## src/rtl/noc_traffic_pkg.sv

```systemverilog
// Shared definitions for NoC traffic sources and sinks: mode codes,
// the generator FSM encoding and the 16-bit Galois LFSR polynomial.
package noc_traffic_pkg;

  localparam int MODE_TABLE   = 0;
  localparam int MODE_UNIFORM = 1;
  localparam int MODE_HOTSPOT = 2;

  // x^16 + x^14 + x^13 + x^11 + 1, right-shifting Galois form
  localparam logic [15:0] LFSR_TAPS = 16'hB400;

  typedef enum logic [1:0] {
    IDLE = 2'd0,
    HOLD = 2'd1,
    DONE = 2'd2
  } state_t;

  function automatic logic [15:0] lfsr_step(input logic [15:0] s);
    return s[0] ? ((s >> 1) ^ LFSR_TAPS) : (s >> 1);
  endfunction

endpackage

```

## src/rtl/noc_lfsr16.sv

```systemverilog
// 16-bit Galois LFSR with a loadable seed; shared by traffic sources and sinks.
module noc_lfsr16
  import noc_traffic_pkg::*;
#(
  parameter logic [15:0] SEED = 16'hACE1
) (
  input  logic        clk,
  input  logic        reset,
  input  logic        i_en,
  output logic [15:0] o_state
);

  logic [15:0] r_state;

  // Reload the seed on reset, otherwise step once per enabled cycle
  always_ff @(posedge clk) begin
    if (!reset) begin
      r_state <= SEED;
    end else if (i_en) begin
      r_state <= lfsr_step(r_state);
    end
  end

  assign o_state = r_state;

endmodule

```

## src/rtl/par_traffic_source.sv

```systemverilog
// Destination-addressed flit generator for one router local port.
// A flit is built from the current LFSR value when the injection test fires,
// held until the router takes it (busy=0), then the source returns to IDLE.
// The destination table is supplied as a packed parameter, entry i at
// TABLE[i*ADDR_BITS +: ADDR_BITS].
module par_traffic_source
  import noc_traffic_pkg::*;
#(
  parameter int                             ID           = 0,
  parameter int                             NUM_NODES    = 16,
  parameter int                             ADDR_BITS    = 4,
  parameter int                             PAYLOAD_SIZE = 16,
  parameter int                             MODE         = 0,
  parameter int                             DESTS        = 1,
  parameter logic [NUM_NODES*ADDR_BITS-1:0] TABLE        = '0,
  parameter int                             REPEAT       = 1,
  parameter logic [8:0]                     PIR          = 9'd16,
  parameter int                             HOTSPOT      = 0,
  parameter int                             HOT_PCT      = 64,
  parameter int unsigned                    MAX_PKTS     = 0,
  parameter logic [15:0]                    SEED         = 16'hACE1
) (
  input  logic                               clk,
  input  logic                               reset,
  input  logic                               send,
  input  logic                               busy,
  output logic [PAYLOAD_SIZE+ADDR_BITS-1:0]  item_out,
  output logic                               valid,
  output logic                               done,
  output logic [31:0]                        tx_count,
  output logic [31:0]                        stall_count
);

  localparam int SEQ_W = PAYLOAD_SIZE - ADDR_BITS;
  localparam int IDX_W = (NUM_NODES > 1) ? $clog2(NUM_NODES) : 1;
  localparam logic [ADDR_BITS-1:0] ID_A     = ADDR_BITS'(ID);
  localparam logic [ADDR_BITS-1:0] ID_NEXT  = ADDR_BITS'((ID + 1) % NUM_NODES);
  localparam logic [ADDR_BITS-1:0] HOT_A    = ADDR_BITS'(HOTSPOT);
  localparam logic [IDX_W-1:0]     LAST_IDX = IDX_W'(DESTS - 1);

  state_t                            r_state, w_state_next;
  logic [PAYLOAD_SIZE+ADDR_BITS-1:0] r_item;
  logic [SEQ_W-1:0]                  r_seq;
  logic [IDX_W-1:0]                  r_idx;
  logic [31:0]                       r_tx_count, r_stall_count;

  logic [15:0]          w_lfsr;
  logic [7:0]           w_rnd;
  logic                 w_fire;
  logic [ADDR_BITS-1:0] w_uni_raw, w_rand_raw, w_rand_dest, w_tbl_dest, w_dest;
  logic [ADDR_BITS-1:0] w_mem [NUM_NODES];
  logic                 w_tbl_skip, w_last_idx, w_pass_end;
  logic                 w_budget_hit, w_done_cond, w_accept;
  logic                 w_load, w_skip;

  noc_lfsr16 #(
    .SEED (SEED ^ 16'(ID))
  ) u_lfsr (
    .clk     (clk),
    .reset   (reset),
    .i_en    (1'b1),
    .o_state (w_lfsr)
  );

  // Unpack the destination table into an addressable array
  for (genvar gi = 0; gi < NUM_NODES; gi++) begin : g_tbl
    assign w_mem[gi] = TABLE[gi*ADDR_BITS +: ADDR_BITS];
  end

  // Injection test and destination selection from the current LFSR value
  assign w_rnd       = w_lfsr[15:8];
  assign w_fire      = ({1'b0, w_lfsr[7:0]} < PIR);
  assign w_uni_raw   = ADDR_BITS'(32'(w_rnd) % 32'(NUM_NODES));
  assign w_rand_raw  = ((MODE == MODE_HOTSPOT) && (32'(w_rnd) < 32'(HOT_PCT))) ? HOT_A : w_uni_raw;
  // A random destination never targets this node; bump it to the neighbour
  assign w_rand_dest = (w_rand_raw == ID_A) ? ID_NEXT : w_rand_raw;
  assign w_tbl_dest  = w_mem[r_idx];
  assign w_tbl_skip  = (MODE == MODE_TABLE) && (w_tbl_dest == ID_A);
  assign w_dest      = (MODE == MODE_TABLE) ? w_tbl_dest : w_rand_dest;

  // Terminal conditions: budget used up, or one-shot table pass finished
  assign w_last_idx   = (r_idx == LAST_IDX);
  assign w_pass_end   = (MODE == MODE_TABLE) && (REPEAT == 0) && w_last_idx;
  assign w_budget_hit = (MAX_PKTS != 0) && (({1'b0, r_tx_count} + 33'd1) == 33'(MAX_PKTS));
  assign w_done_cond  = (MAX_PKTS != 0) && (r_tx_count >= 32'(MAX_PKTS));
  assign w_accept     = (r_state == HOLD) && !busy;

  // Next-state logic; a self-addressed table entry is consumed without emitting
  always_comb begin
    w_state_next = r_state;
    w_load       = 1'b0;
    w_skip       = 1'b0;
    unique case (r_state)
      IDLE: begin
        if (send && w_fire && !w_done_cond) begin
          if (w_tbl_skip) begin
            w_skip = 1'b1;
            if (w_pass_end) begin
              w_state_next = DONE;
            end
          end else begin
            w_load       = 1'b1;
            w_state_next = HOLD;
          end
        end
      end
      HOLD: begin
        if (!busy) begin
          w_state_next = (w_budget_hit || w_pass_end) ? DONE : IDLE;
        end
      end
      DONE: begin
        w_state_next = DONE;
      end
      default: begin
        w_state_next = IDLE;
      end
    endcase
  end

  // State register
  always_ff @(posedge clk) begin
    if (!reset) begin
      r_state <= IDLE;
    end else begin
      r_state <= w_state_next;
    end
  end

  // Flit capture, sequence/table bookkeeping and saturating statistics
  always_ff @(posedge clk) begin
    if (!reset) begin
      r_item        <= '0;
      r_seq         <= '0;
      r_idx         <= '0;
      r_tx_count    <= '0;
      r_stall_count <= '0;
    end else begin
      if (w_load) begin
        r_item <= {ID_A, r_seq, w_dest};
      end
      if (w_accept) begin
        r_seq <= r_seq + SEQ_W'(1);
        if (r_tx_count != '1) begin
          r_tx_count <= r_tx_count + 32'd1;
        end
      end
      if (w_accept || w_skip) begin
        r_idx <= w_last_idx ? '0 : r_idx + IDX_W'(1);
      end
      if ((r_state == HOLD) && busy && (r_stall_count != '1)) begin
        r_stall_count <= r_stall_count + 32'd1;
      end
    end
  end

  assign item_out    = r_item;
  assign valid       = (r_state == HOLD);
  assign done        = (r_state == DONE);
  assign tx_count    = r_tx_count;
  assign stall_count = r_stall_count;

endmodule

```

## config.mk

```make
export PLATFORM = ihp-sg13g2
export DESIGN_NAME = par_traffic_source
export DESIGN_NICKNAME = d
export VERILOG_FILES = /design/src/rtl/noc_traffic_pkg.sv /design/src/rtl/noc_lfsr16.sv /design/src/rtl/par_traffic_source.sv
export SDC_FILE = /design/constraint.sdc
export NUM_CORES = 1
export LEC_CHECK = 0
export ABC_AREA = 1
export BUFFER_PORTS_ARGS = -buffer_cell sg13g2_buf_2
export CAP_MARGIN = 0
export CORE_ASPECT_RATIO = 0.7
export CORE_MARGIN = 24
export CORE_UTILIZATION = 45
export DETAILED_ROUTE_END_ITERATION = 7
export HOLD_SLACK_MARGIN = 0.06
export PLACE_DENSITY_LB_ADDON = 0.25
export SETUP_SLACK_MARGIN = 0.05
export SLEW_MARGIN = 0
export SYNTH_ARGS = -nofsm -noshare
export SYNTH_HDL_FRONTEND = slang
export SYNTH_HIERARCHICAL = 1
export SYNTH_SLANG_ARGS = --single-unit
```

## constraint.sdc

```tcl
create_clock -name clk -period 2.48 [get_ports clk]
set_input_delay 0 -clock clk [delete_from_list [all_inputs] [get_ports clk]]
set_output_delay 0 -clock clk [all_outputs]
set_load 0.03 [all_outputs]
```

==> out/results.ini, run 1 <==
[outcome]
status=finished, violations left
violations=max-fanout violations

[clock_tree]
insertion_delay_ns=0.29
cts_buffers=17
cts.htree.levels=4
path_clk_slew_ns=0.03
root_buffer=buf_8
cts_tree=done
clock_path_buffers=2
cts_sinks=66

[drt]
vias=3561
post_drt_wl_per_cell_um=21.4
drt-pass1-iter-count=4
drt-vias-per-instance=4.88
wl_metal3_um=6940
drt_iter0_drc=134
drc=0
wl_metal2_um=8540
ant_nets=0
wl_metal4_um=155
routed_wl_um=15600

[pwr]
cellPowerDensity_nw_per_um2=276
leakage_uw=0.389
power_frac_clock_pct=48.1
fin_total_pwr_uw=2890
p_switching_uw=457
combPwrFrac_pct=2.0
seq_power_share_pct=49.9
ir_worst_vdd_mv=4.93
p_sw_share_pct=15.8
p_int_uw=2430

[placement]
dp.cells=656
port_buffers=68
dp_hpwl_um=11300
place_area_um2=8510
gp_congestion=0.492

[synthesis]
yosysWarnings=3
ys_seq_area_share_pct=43.8
synth.area.top_cells=dfrbpq_1 (44%), nor3_2 (6.6%), nand2_1 (6.6%)
yosysUniqueCellTypes=28
synthCells=491
ys.flop_type=dfrbpq_1
yosysMostFrequentCell=nand2_1
synth-seq-cells=66
syn_area_per_cell_um2=15.0
synth_area_um2=7380
ys_top_cells_by_count=nand2_1 (67), dfrbpq_1 (66), inv_1 (52)
yosysTopAreaCellShare_pct=43.8
yosysTopAreaCell=dfrbpq_1

[final_layout]
layoutNonFillerInstCount=730
fillers=792
n_antenna_cell=0
syn_to_final_growth_pct=42.1
drive_above_1_share_pct=36.2
regArea_um2=3240
multiInputGateArea_um2=3630
stdcell_area_um2=10500
final_nets=721

[critical_path]
slowest_stage=dfrbpq_2
reg2reg_depth=27
r2r_slack_ns=0.01
r2r_end=stall_count[29]$_SDFFE_PN0P_
crit_top_cell=nor2_2
cp.arrival_ns=2.64
cp_max_fo=3
path_class=reg2reg
r2r-start=stall_count[0]$_SDFFE_PN0P_
startpoint_type=flop
max_stage_delay_ns=0.18
endpoint_kind=flop
critPathRequiredTime_ns=2.64

[grt]
antenna_found_initial=0
globalRouteOverflowTotal=0
grt_pass1_vias=3630
grtUsageTotal_pct=6.51
grt_pass1_wl_um=23300
grt_max_degree=17

[sta]
worst_slew_pin_slew_ns=0.256
drv_fanout=1
fmaxAchievable_mhz=405
post-route-period-util_pct=99.6
fin_crit_ns=2.47
finClkSkew_ns=0.00527
setup_violations=0
finalHoldViolCount=0
hold_ws_ns=0.148
rsz0062_at_grt=true
relSlewSlack_pct=89.8
drv_slew=0

[floorplanning]
boundaryPins=90
start_util_pct=47.4
die_h_um=155
taps=0
fp-row-count=27
die_x_um=201
coreArea_um2=15600
die_area_um2=31200

[worst_hold_path]
hp-start=busy
hold_depth=5
hold-path-endpoint=r_state[0]$_SDFFE_PN0P_
hold_path_class=in2reg

[run]
max-cap-violations=0

worst max-delay path by stage:
stage	from	end	slack [ns]	cells after the start
final	stall_count[0]$_SDFFE_PN0P_	stall_count[29]$_SDFFE_PN0P_	0.01	27
after global routing	tx_count[1]$_SDFFE_PN0P_	tx_count[20]$_SDFFE_PN0P_	-0.26	18
after CTS	tx_count[1]$_SDFFE_PN0P_	tx_count[17]$_SDFFE_PN0P_	0.02	18
after detailed placement	tx_count[1]$_SDFFE_PN0P_	tx_count[17]$_SDFFE_PN0P_	-0.1	18
after global placement	tx_count[1]$_SDFFE_PN0P_	tx_count[8]$_SDFFE_PN0P_	-0.06	18
after floorplan	stall_count[1]$_SDFFE_PN0P_	stall_count[22]$_SDFFE_PN0P_	-0.06	26
layout make-up:
cell class / count / area share, %
multi-input cells: 329 / 34.6
clock buffers: 18 / 7.22
repair buffers: 164 / 17.5
flip-flops and latches: 66 / 30.9
tie cells: 86 / 5.95
inverters: 53 / 3.06
clock inverters: 14 / 0.727
layout by cell type (no fill, tap or decap), types with 2 or more instances in the layout:
master and n:
a21oi_1 17, buf_16 27, xnor2_1 30, dfrbpq_1 61
buf_8 6, inv_1 64, nor3_2 35, tielo 20
and2_1 5, nor3_1 8, nor2b_1 17, nand4_1 7
nor2_2 35, buf_1 75, nand2_1 30, nor4_1 2
xor2_1 3, nor2b_2 8, nor2_1 28, tiehi 66
nand2_2 51, nand3_1 28, nand2b_1 2, a21oi_2 20
inv_2 2, buf_2 73, dfrbpq_2 5
registers in the layout, summed over array words and instances (netlist names):
signal and flops:
r_state 2, tx_count 32, stall_count 32
repair_timing:
action / 4_1_cts / 5_1_grt
hold buffers: 1 / 0
pin swaps: 4 / 28
endpoints found under the setup margin: 62 / 64
setup buffers: 16 / 29
gates resized for setup: 19 / 109
hold endpoints to repair: 7 / 0
through the flow:
stage,worst slack [ns],setup TNS (ns),utilization [%]
after detailed placement,-0.0965,-1.47,54.6
after CTS,0.0169,0,61.6
final,0.00952,0,67.3
after global routing,-0.263,-11.59,67.3
after floorplan,-0.0633,-1.62,-
after global placement,-0.0564,-0.876,54.6
routing by layer:
layer / track usage (%) / share of wire (%)
Metal2: 15.5 / 55
Metal3: 11.0 / 44
Metal4: 0 / 0.99
Metal5: 0 / 0
critical path: cells and delay by family (launching register included):
family / cells / cell delay (ns)
buffers and inverters: 2 / 0.17
flip-flops: 1 / 0.18
AND/OR/NAND/NOR: 25 / 1.98
kinds of logic after synthesis:
| kind of cell | share of synthesized area (%) |
|---|---|
| flip-flops | 43.8 |
| AND/OR/NAND/NOR | 33.4 |
| AO/OA/AOI/OAI | 4.67 |
| buffers and inverters | 11.5 |
| XOR/XNOR | 6.49 |
| other | 0.197 |
power groups by stage:
| stage | Combinational (uW) | Sequential [uW] | Clock [uW] |
|---|---|---|---|
| 4_1_cts | 49.7 | 1440 | 1420 |
| 6_report | 58.5 | 1440 | 1390 |
| 3_5_place_dp | 48.5 | 1450 | 0 |
| 5_1_grt | 65.2 | 1440 | 1470 |
| 3_3_place_gp | 48.3 | 1450 | 0 |
| 2_1_floorplan | 47.5 | 1450 | 0 |
No activity file was read; power rests on OpenSTA's default activity.
==> inputs of run 2 (changes only) <==
- CTS_BUF_LIST: default -> sg13g2_buf_8
==> run 2 against run 1 <==
Effect of this change:
- the run still ends with max-fanout violations unresolved
- core utilization down 3.8 points
- via count is 1.2% higher
- design area fell by 5.7%
- flip-flop and latch count stayed put
- die area stayed put
- power fell by 19%
- worst hold slack gained 0.058 ns
==> out/results.ini, run 2 (same netlist as run 1, synthesis figures left out) <==
[outcome]
status=finished, violations left
violations=max-fanout violations

[placement]
gp_congestion=0.492  ; unchanged
place_area_um2=8510  ; unchanged
place_ws_ns=-0.0965  ; unchanged
dp_hpwl_um=11300  ; unchanged
dp.cells=656  ; unchanged
port_buffers=68  ; unchanged

[critical_path]
max_stage_delay_ns=0.19  ; about the same
startpoint_type=flop
cp_max_fo=6  ; +3
critPathRequiredTime_ns=2.57  ; -0.07 ns
crit_top_cell=nand2_2
path_class=reg2reg
endpoint_kind=flop
slowest_stage=dfrbpq_2
crit_chain=nand2_2 > nor2_2 > nand2_2 > nor2_2 > nand2_2 > nor2_2 > nand2_2 > nor2_2 > nand2_2 > nor2_2 > nand2b_2 > nor3_2 > nand2_2 > nor2_2 > nand2_2 > nor3_2 > nand4_1 > nor3_2 > nand4_1 > nand2_2 > buf_8 > buf_8 > nor2b_1 > nor3_2
cp.arrival_ns=2.55  ; -0.09 ns
cp-startpoint=stall_count[1]$_SDFFE_PN0P_
r2r-start=stall_count[1]$_SDFFE_PN0P_

[sta]
finalHoldViolCount=0  ; unchanged
drv_slew=0  ; unchanged
post-route-period-util_pct=99.2  ; -0.42 points
setup_ws_ns=0.0199  ; +0.0103 ns
drv_fanout=1  ; unchanged
relSlewSlack_pct=89.6  ; -0.15 points
rsz0062_at_grt=true
setup_violations=0  ; unchanged
fin_crit_ns=2.46  ; -0.0103 ns
worst_slew_pin_slew_ns=0.260  ; +0.00384 ns
fmaxAchievable_mhz=406  ; +0.42%
finClkSkew_ns=0.00503  ; -0.000238 ns

[final_layout]
mostFrequentLayoutCells=buf_1 (84), buf_2 (73), inv_1 (66), tiehi (66), dfrbpq_1 (61)
syn_to_final_growth_pct=33.9
final_nets=732  ; +1.5%
fillers=840  ; +6.1%
n_antenna_cell=0  ; unchanged
layoutNonFillerInstCount=741  ; +1.5%
drive_above_1_share_pct=28.9  ; -7.3 points
utilization_pct=63.5  ; -3.8 points
final_common_cell=buf_1
stdcell_area_um2=9890  ; -5.7%

[run]
max-cap-violations=0  ; unchanged

[clock_tree]
cts.htree.levels=4  ; unchanged
cts_tree=done
cts_buffers=17  ; unchanged
cts_sinks=66  ; unchanged
clock_path_buffers=2  ; unchanged
root_buffer=buf_8
path_clk_slew_ns=0.03  ; about the same
insertion_delay_ns=0.23  ; -0.06 ns

[floorplanning]
fp-row-count=27  ; unchanged
coreArea_um2=15600  ; unchanged
boundaryPins=90  ; unchanged
die_x_um=201  ; unchanged
taps=0  ; unchanged
start_util_pct=47.4  ; unchanged
die_h_um=155  ; unchanged
die_area_um2=31200  ; unchanged

[drt]
post_drt_wl_per_cell_um=20.7  ; -3.1%
routed_wl_um=15400  ; -1.7%
vias=3602  ; +1.2%
drt-pass1-iter-count=4  ; unchanged
ant_nets=0  ; unchanged
drc=0  ; unchanged
drt_iter0_drc=170  ; +27%
drt-vias-per-instance=4.86  ; -0.35%

[pwr]
ir_worst_vdd_mv=5.13  ; +4.1%
cellPowerDensity_nw_per_um2=237  ; -14%
seq_power_share_pct=61.6  ; +12 points
fin_total_pwr_uw=2340  ; -19%
power_frac_clock_pct=36.1  ; -12 points
leakage_uw=0.408  ; +4.7%
p_switching_uw=377  ; -17%
combPwrFrac_pct=2.3  ; +0.3 points
p_int_uw=1960  ; -19%
p_sw_share_pct=16.1  ; +0.33 points

[grt]
grt_pass1_vias=3669  ; +1.1%
antenna_found_initial=0  ; unchanged
globalRouteOverflowTotal=0  ; unchanged
grt_max_degree=17  ; unchanged
grtUsageTotal_pct=6.61  ; +0.094 points
grt_pass1_wl_um=23700  ; +1.4%

[worst_hold_path]
hp-start=busy
hold_path_class=in2reg

## run 2: changes by cell type in the layout (fill, tap and decap cells not counted), moves of 6 or more
cell     delta
buf_1       +9
nand2_2    -30
buf_8      +19
nand2_1    +30
nor2_1      +6
a21oi_2    -12
a21oi_1    +12
buf_16     -21
nor2_2      -6
## run 2: layout make-up
cell class	count	area, um2	share of cell area [%]
inverters	53	319	3.23
clock inverters	15	81.6	0.826
flip-flops and latches	66	3240	32.8
tie cells	86	624	6.31
clock buffers	17	401	4.06
repair buffers	175	1790	18.1
multi-input cells	329	3430	34.6
## run 2: critical path: cells and delay by family (launching register included)
kind,cells,cell delay (ns)
buffers and inverters,2,0.21
DFF,1,0.19
and+or+nand+nor,22,1.95
## run 2: final timing paths
kind	slack, ns	to	depth (start not counted)
hold reg to reg	0.28	r_state[1]$_SDFFE_PN0P_	1
hold / removal	0.21	tx_count[12]$_SDFFE_PN0P_	6
setup / recovery	0.02	stall_count[21]$_SDFFE_PN0P_	24
setup reg to reg	0.02	stall_count[21]$_SDFFE_PN0P_	24
## run 2: what timing repair did
item,in CTS,in global routing
cloned,0,0
gates resized for setup,13,59
hold buffers,1,0
hold endpoints to repair,4,0
pin swaps,6,20
setup buffers,30,25
setup endpoints to repair,62,64
## run 2: layer usage
layer	vias up	track usage, %	routed length [um]
Metal4	0	0	231
Metal2	1560	16.4	8230
Metal5	-	0	0
Metal1	1989	-	-
Metal3	53	10.7	6910
## run 2: power by group through the flow
stage,clock network [uW],logic (uW),registers (uW)
final,846,54.3,1440
after global placement,0,48.3,1450
after CTS,866,49.6,1440
after floorplan,0,47.5,1450
after global routing,919,61.0,1440
after detailed placement,0,48.5,1450
## run 2: per-stage QoR
step | hold slack, ns | TNS [ns]
after floorplan | 0.205 | -1.62
after global placement | 0.213 | -0.876
after detailed placement | 0.211 | -1.47
after CTS | 0.184 | 0
after global routing | 0.218 | -10.82
final | 0.206 | 0
==> inputs of run 3 (changes only) <==
- CORE_MARGIN: 24 -> default
- SYNTH_HIERARCHICAL: 1 -> default
==> run 3 against run 2 <==
Effect of this change:
- the flow still finishes with violations (max-fanout violations)
- non-clock buffer count up 2
- area after synthesis shrank 2.6%
- critical path depth decreased by 4
- sequential share of layout area down 0.84 points
- power decreased by 0.11%
- clock power shrank 0.7%
- die area decreased by 16%
- fmax increased by 0.89%
- routed wire length barely moved
- cell count decreased by 0.13%
- critical endpoint is now tx_count[13]$_SDFFE_PN0P_
==> out/results.ini, run 3 <==
[critical_path]
r2r-start=tx_count[0]$_SDFFE_PN0P_
cp-startpoint=tx_count[0]$_SDFFE_PN0P_
endpoint_kind=flop
startpoint_type=flop
critPathRequiredTime_ns=2.58  ; about the same
cp.arrival_ns=2.53  ; -0.02 ns
cp_max_fo=8  ; +2
path_class=reg2reg

[drt]
wl_metal2_um=8500  ; +3.2%
ant_nets=0  ; unchanged
routed_wl_um=15400  ; about the same
drt_iter0_drc=237  ; +39%
drt-pass1-iter-count=4  ; unchanged
wl_metal3_um=6610  ; -4.4%
post_drt_wl_per_cell_um=20.8  ; +0.11%
drt-vias-per-instance=5.00  ; +2.9%
wl_metal4_um=264  ; +14%
vias=3702  ; +2.8%
drc=0  ; unchanged

[synthesis]
ys_top_cells_by_count=nand2_1 (70), dfrbpq_1 (66), nor2_1 (52)
yosysWarnings=1  ; -2
yosysUniqueCellTypes=30  ; +7.1%
yosysMostFrequentCell=nand2_1
ys_seq_area_share_pct=45.0  ; +1.1 points
yosysTopAreaCellShare_pct=45.0  ; +1.1 points
syn_area_per_cell_um2=14.6  ; -2.8%
synth-seq-cells=66  ; unchanged
synth_area_um2=7190  ; -2.6%
synth.area.top_cells=dfrbpq_1 (45%), nand2_1 (7.1%), a21oi_1 (5.8%)
synthCells=492  ; +0.20%
ys.flop_type=dfrbpq_1
yosysTopAreaCell=dfrbpq_1

[floorplanning]
die_x_um=186  ; -7.4%
die_h_um=141  ; -9.3%
taps=0  ; unchanged
boundaryPins=90  ; unchanged
coreArea_um2=15400  ; -1.3%
start_util_pct=46.8  ; -0.62 points
die_area_um2=26200  ; -16%
fp-row-count=27  ; unchanged

[clock_tree]
cts.htree.levels=4  ; unchanged
cts_buffers=17  ; unchanged
path_clk_slew_ns=0.03  ; about the same
clock_path_buffers=2  ; unchanged
cts_tree=done
insertion_delay_ns=0.23  ; about the same
cts_sinks=66  ; unchanged
root_buffer=buf_8

[final_layout]
n_antenna_cell=0  ; unchanged
final_common_cell=buf_1
syn_to_final_growth_pct=40.9
drive_above_1_share_pct=31.4  ; +2.5 points
final_nets=732  ; unchanged
mostFrequentLayoutCells=buf_1 (80), buf_2 (73), tiehi (66), dfrbpq_1 (63), nand2_1 (52)
stdcell_area_um2=10100  ; +2.5%
utilization_pct=65.9  ; +2.4 points

[sta]
setup_violations=0  ; unchanged
fin_crit_ns=2.44  ; -0.0217 ns
post-route-period-util_pct=98.3  ; -0.87 points
finClkSkew_ns=0.00413  ; -0.000896 ns
drv_fanout=1  ; unchanged
fmaxAchievable_mhz=410  ; +0.89%
rsz0062_at_grt=true
relSlewSlack_pct=88.4  ; -1.2 points
finalHoldViolCount=0  ; unchanged
setup_ws_ns=0.0415  ; +0.0217 ns
drv_slew=0  ; unchanged
worst_slew_pin_slew_ns=0.291  ; +0.0303 ns

[pwr]
leakage_uw=0.390  ; -4.4%
cellPowerDensity_nw_per_um2=231  ; -2.6%
ir_worst_vdd_mv=4.47  ; -13%

[grt]
grtUsageTotal_pct=7.36  ; +0.75 points
globalRouteOverflowTotal=0  ; unchanged
grt_max_degree=17  ; unchanged
antenna_found_initial=0  ; unchanged
grt_pass1_wl_um=22300  ; -5.6%
grt_pass1_vias=3680  ; +0.30%

[placement]
place_ws_ns=0.0310  ; +0.127 ns
port_buffers=68  ; unchanged
dp_hpwl_um=11100  ; -1.8%
place_area_um2=8410  ; -1.2%
gp_congestion=0.487  ; -1.1%

[outcome]
violations=max-fanout violations
status=finished, violations left

[run]
max-cap-violations=0  ; unchanged

[worst_hold_path]
hp-start=r_state[0]$_SDFFE_PN0P_
hold_path_class=reg2reg

## run 3: through the flow
stage                     setup TNS, ns  instances  power, uW  hold WS, ns
final                                 0        740       2340        0.270
after global routing              -9.04        740       2410        0.284
after CTS                             0        693       2350        0.271
after detailed placement              0        660       1500        0.223
after global placement                0        660       1500        0.218
after floorplan                       0        576       1500        0.108
## run 3: path summary, 6_finish.rpt
check,depth (start not counted),end,slack [ns]
worst min register to register,1,r_state[1]$_SDFFE_PN0P_,0.27
worst max-delay path,20,tx_count[13]$_SDFFE_PN0P_,0.04
worst min-delay path,1,r_state[1]$_SDFFE_PN0P_,0.27
worst max register to register,20,tx_count[13]$_SDFFE_PN0P_,0.04
## run 3: routing by layer
metal / up-vias / share of wire (%) / global-route usage [%]
Metal4: 0 / 1.7 / 0
Metal5: - / 0 / 0
Metal3: 58 / 43 / 12.3
Metal2: 1618 / 55 / 17.7
Metal1: 2026 / - / -
## run 3: power by group
group | switching [uW] | internal (uW) | total [uW]
sequential | 0.000000000000332 | 1440 | 1440
combinational | 48.5 | 8.91 | 57.5
clock | 325 | 515 | 840
## run 3: timing repair
item | in CTS | in global routing
gates cloned | 0 | 0
endpoints found under the hold margin | 6 | 0
pin swaps | 0 | 39
gates resized for setup | 1 | 134
hold buffers | 2 | 0
setup endpoints to repair | 1 | 64
setup buffers | 0 | 47
## run 3: cells by family after synthesis
logic type / Yosys count / synth area share [%]
xor gates and xnor gates: 31 / 6.26
other: 2 / 0.202
and+or+nand+nor: 255 / 30.7
DFF: 66 / 45.0
AOI/OAI and AO/OA: 55 / 7.34
buffers and inverters: 83 / 10.5
## run 3: cell type report
cell class / count / area, um2
fill: 781 / 5250
multi-input combinational: 341 / 3590
clock buffer: 17 / 401
tie: 86 / 624
timing repair buffer: 177 / 1960
sequential: 66 / 3240
inverter: 39 / 245
clock inverter: 14 / 76.2
## run 3: critical path, cell delays in order, from the launching register on
cell and delay [ns]:
dfrbpq_1 0.18, nand3_1 0.13, nor2b_2 0.08, nand2_2 0.06, nor2_2 0.07, nand3_1 0.12, nor3_2 0.14, nand2_1 0.09
nor4_2 0.17, nand4_1 0.22, nor2_2 0.10, nand3_1 0.16, nor3_2 0.15, nand2_2 0.11, nor3_2 0.12, nor2b_2 0.05
buf_8 0.11, inv_16 0.04, buf_16 0.08, nand2_2 0.05, a21oi_2 0.07
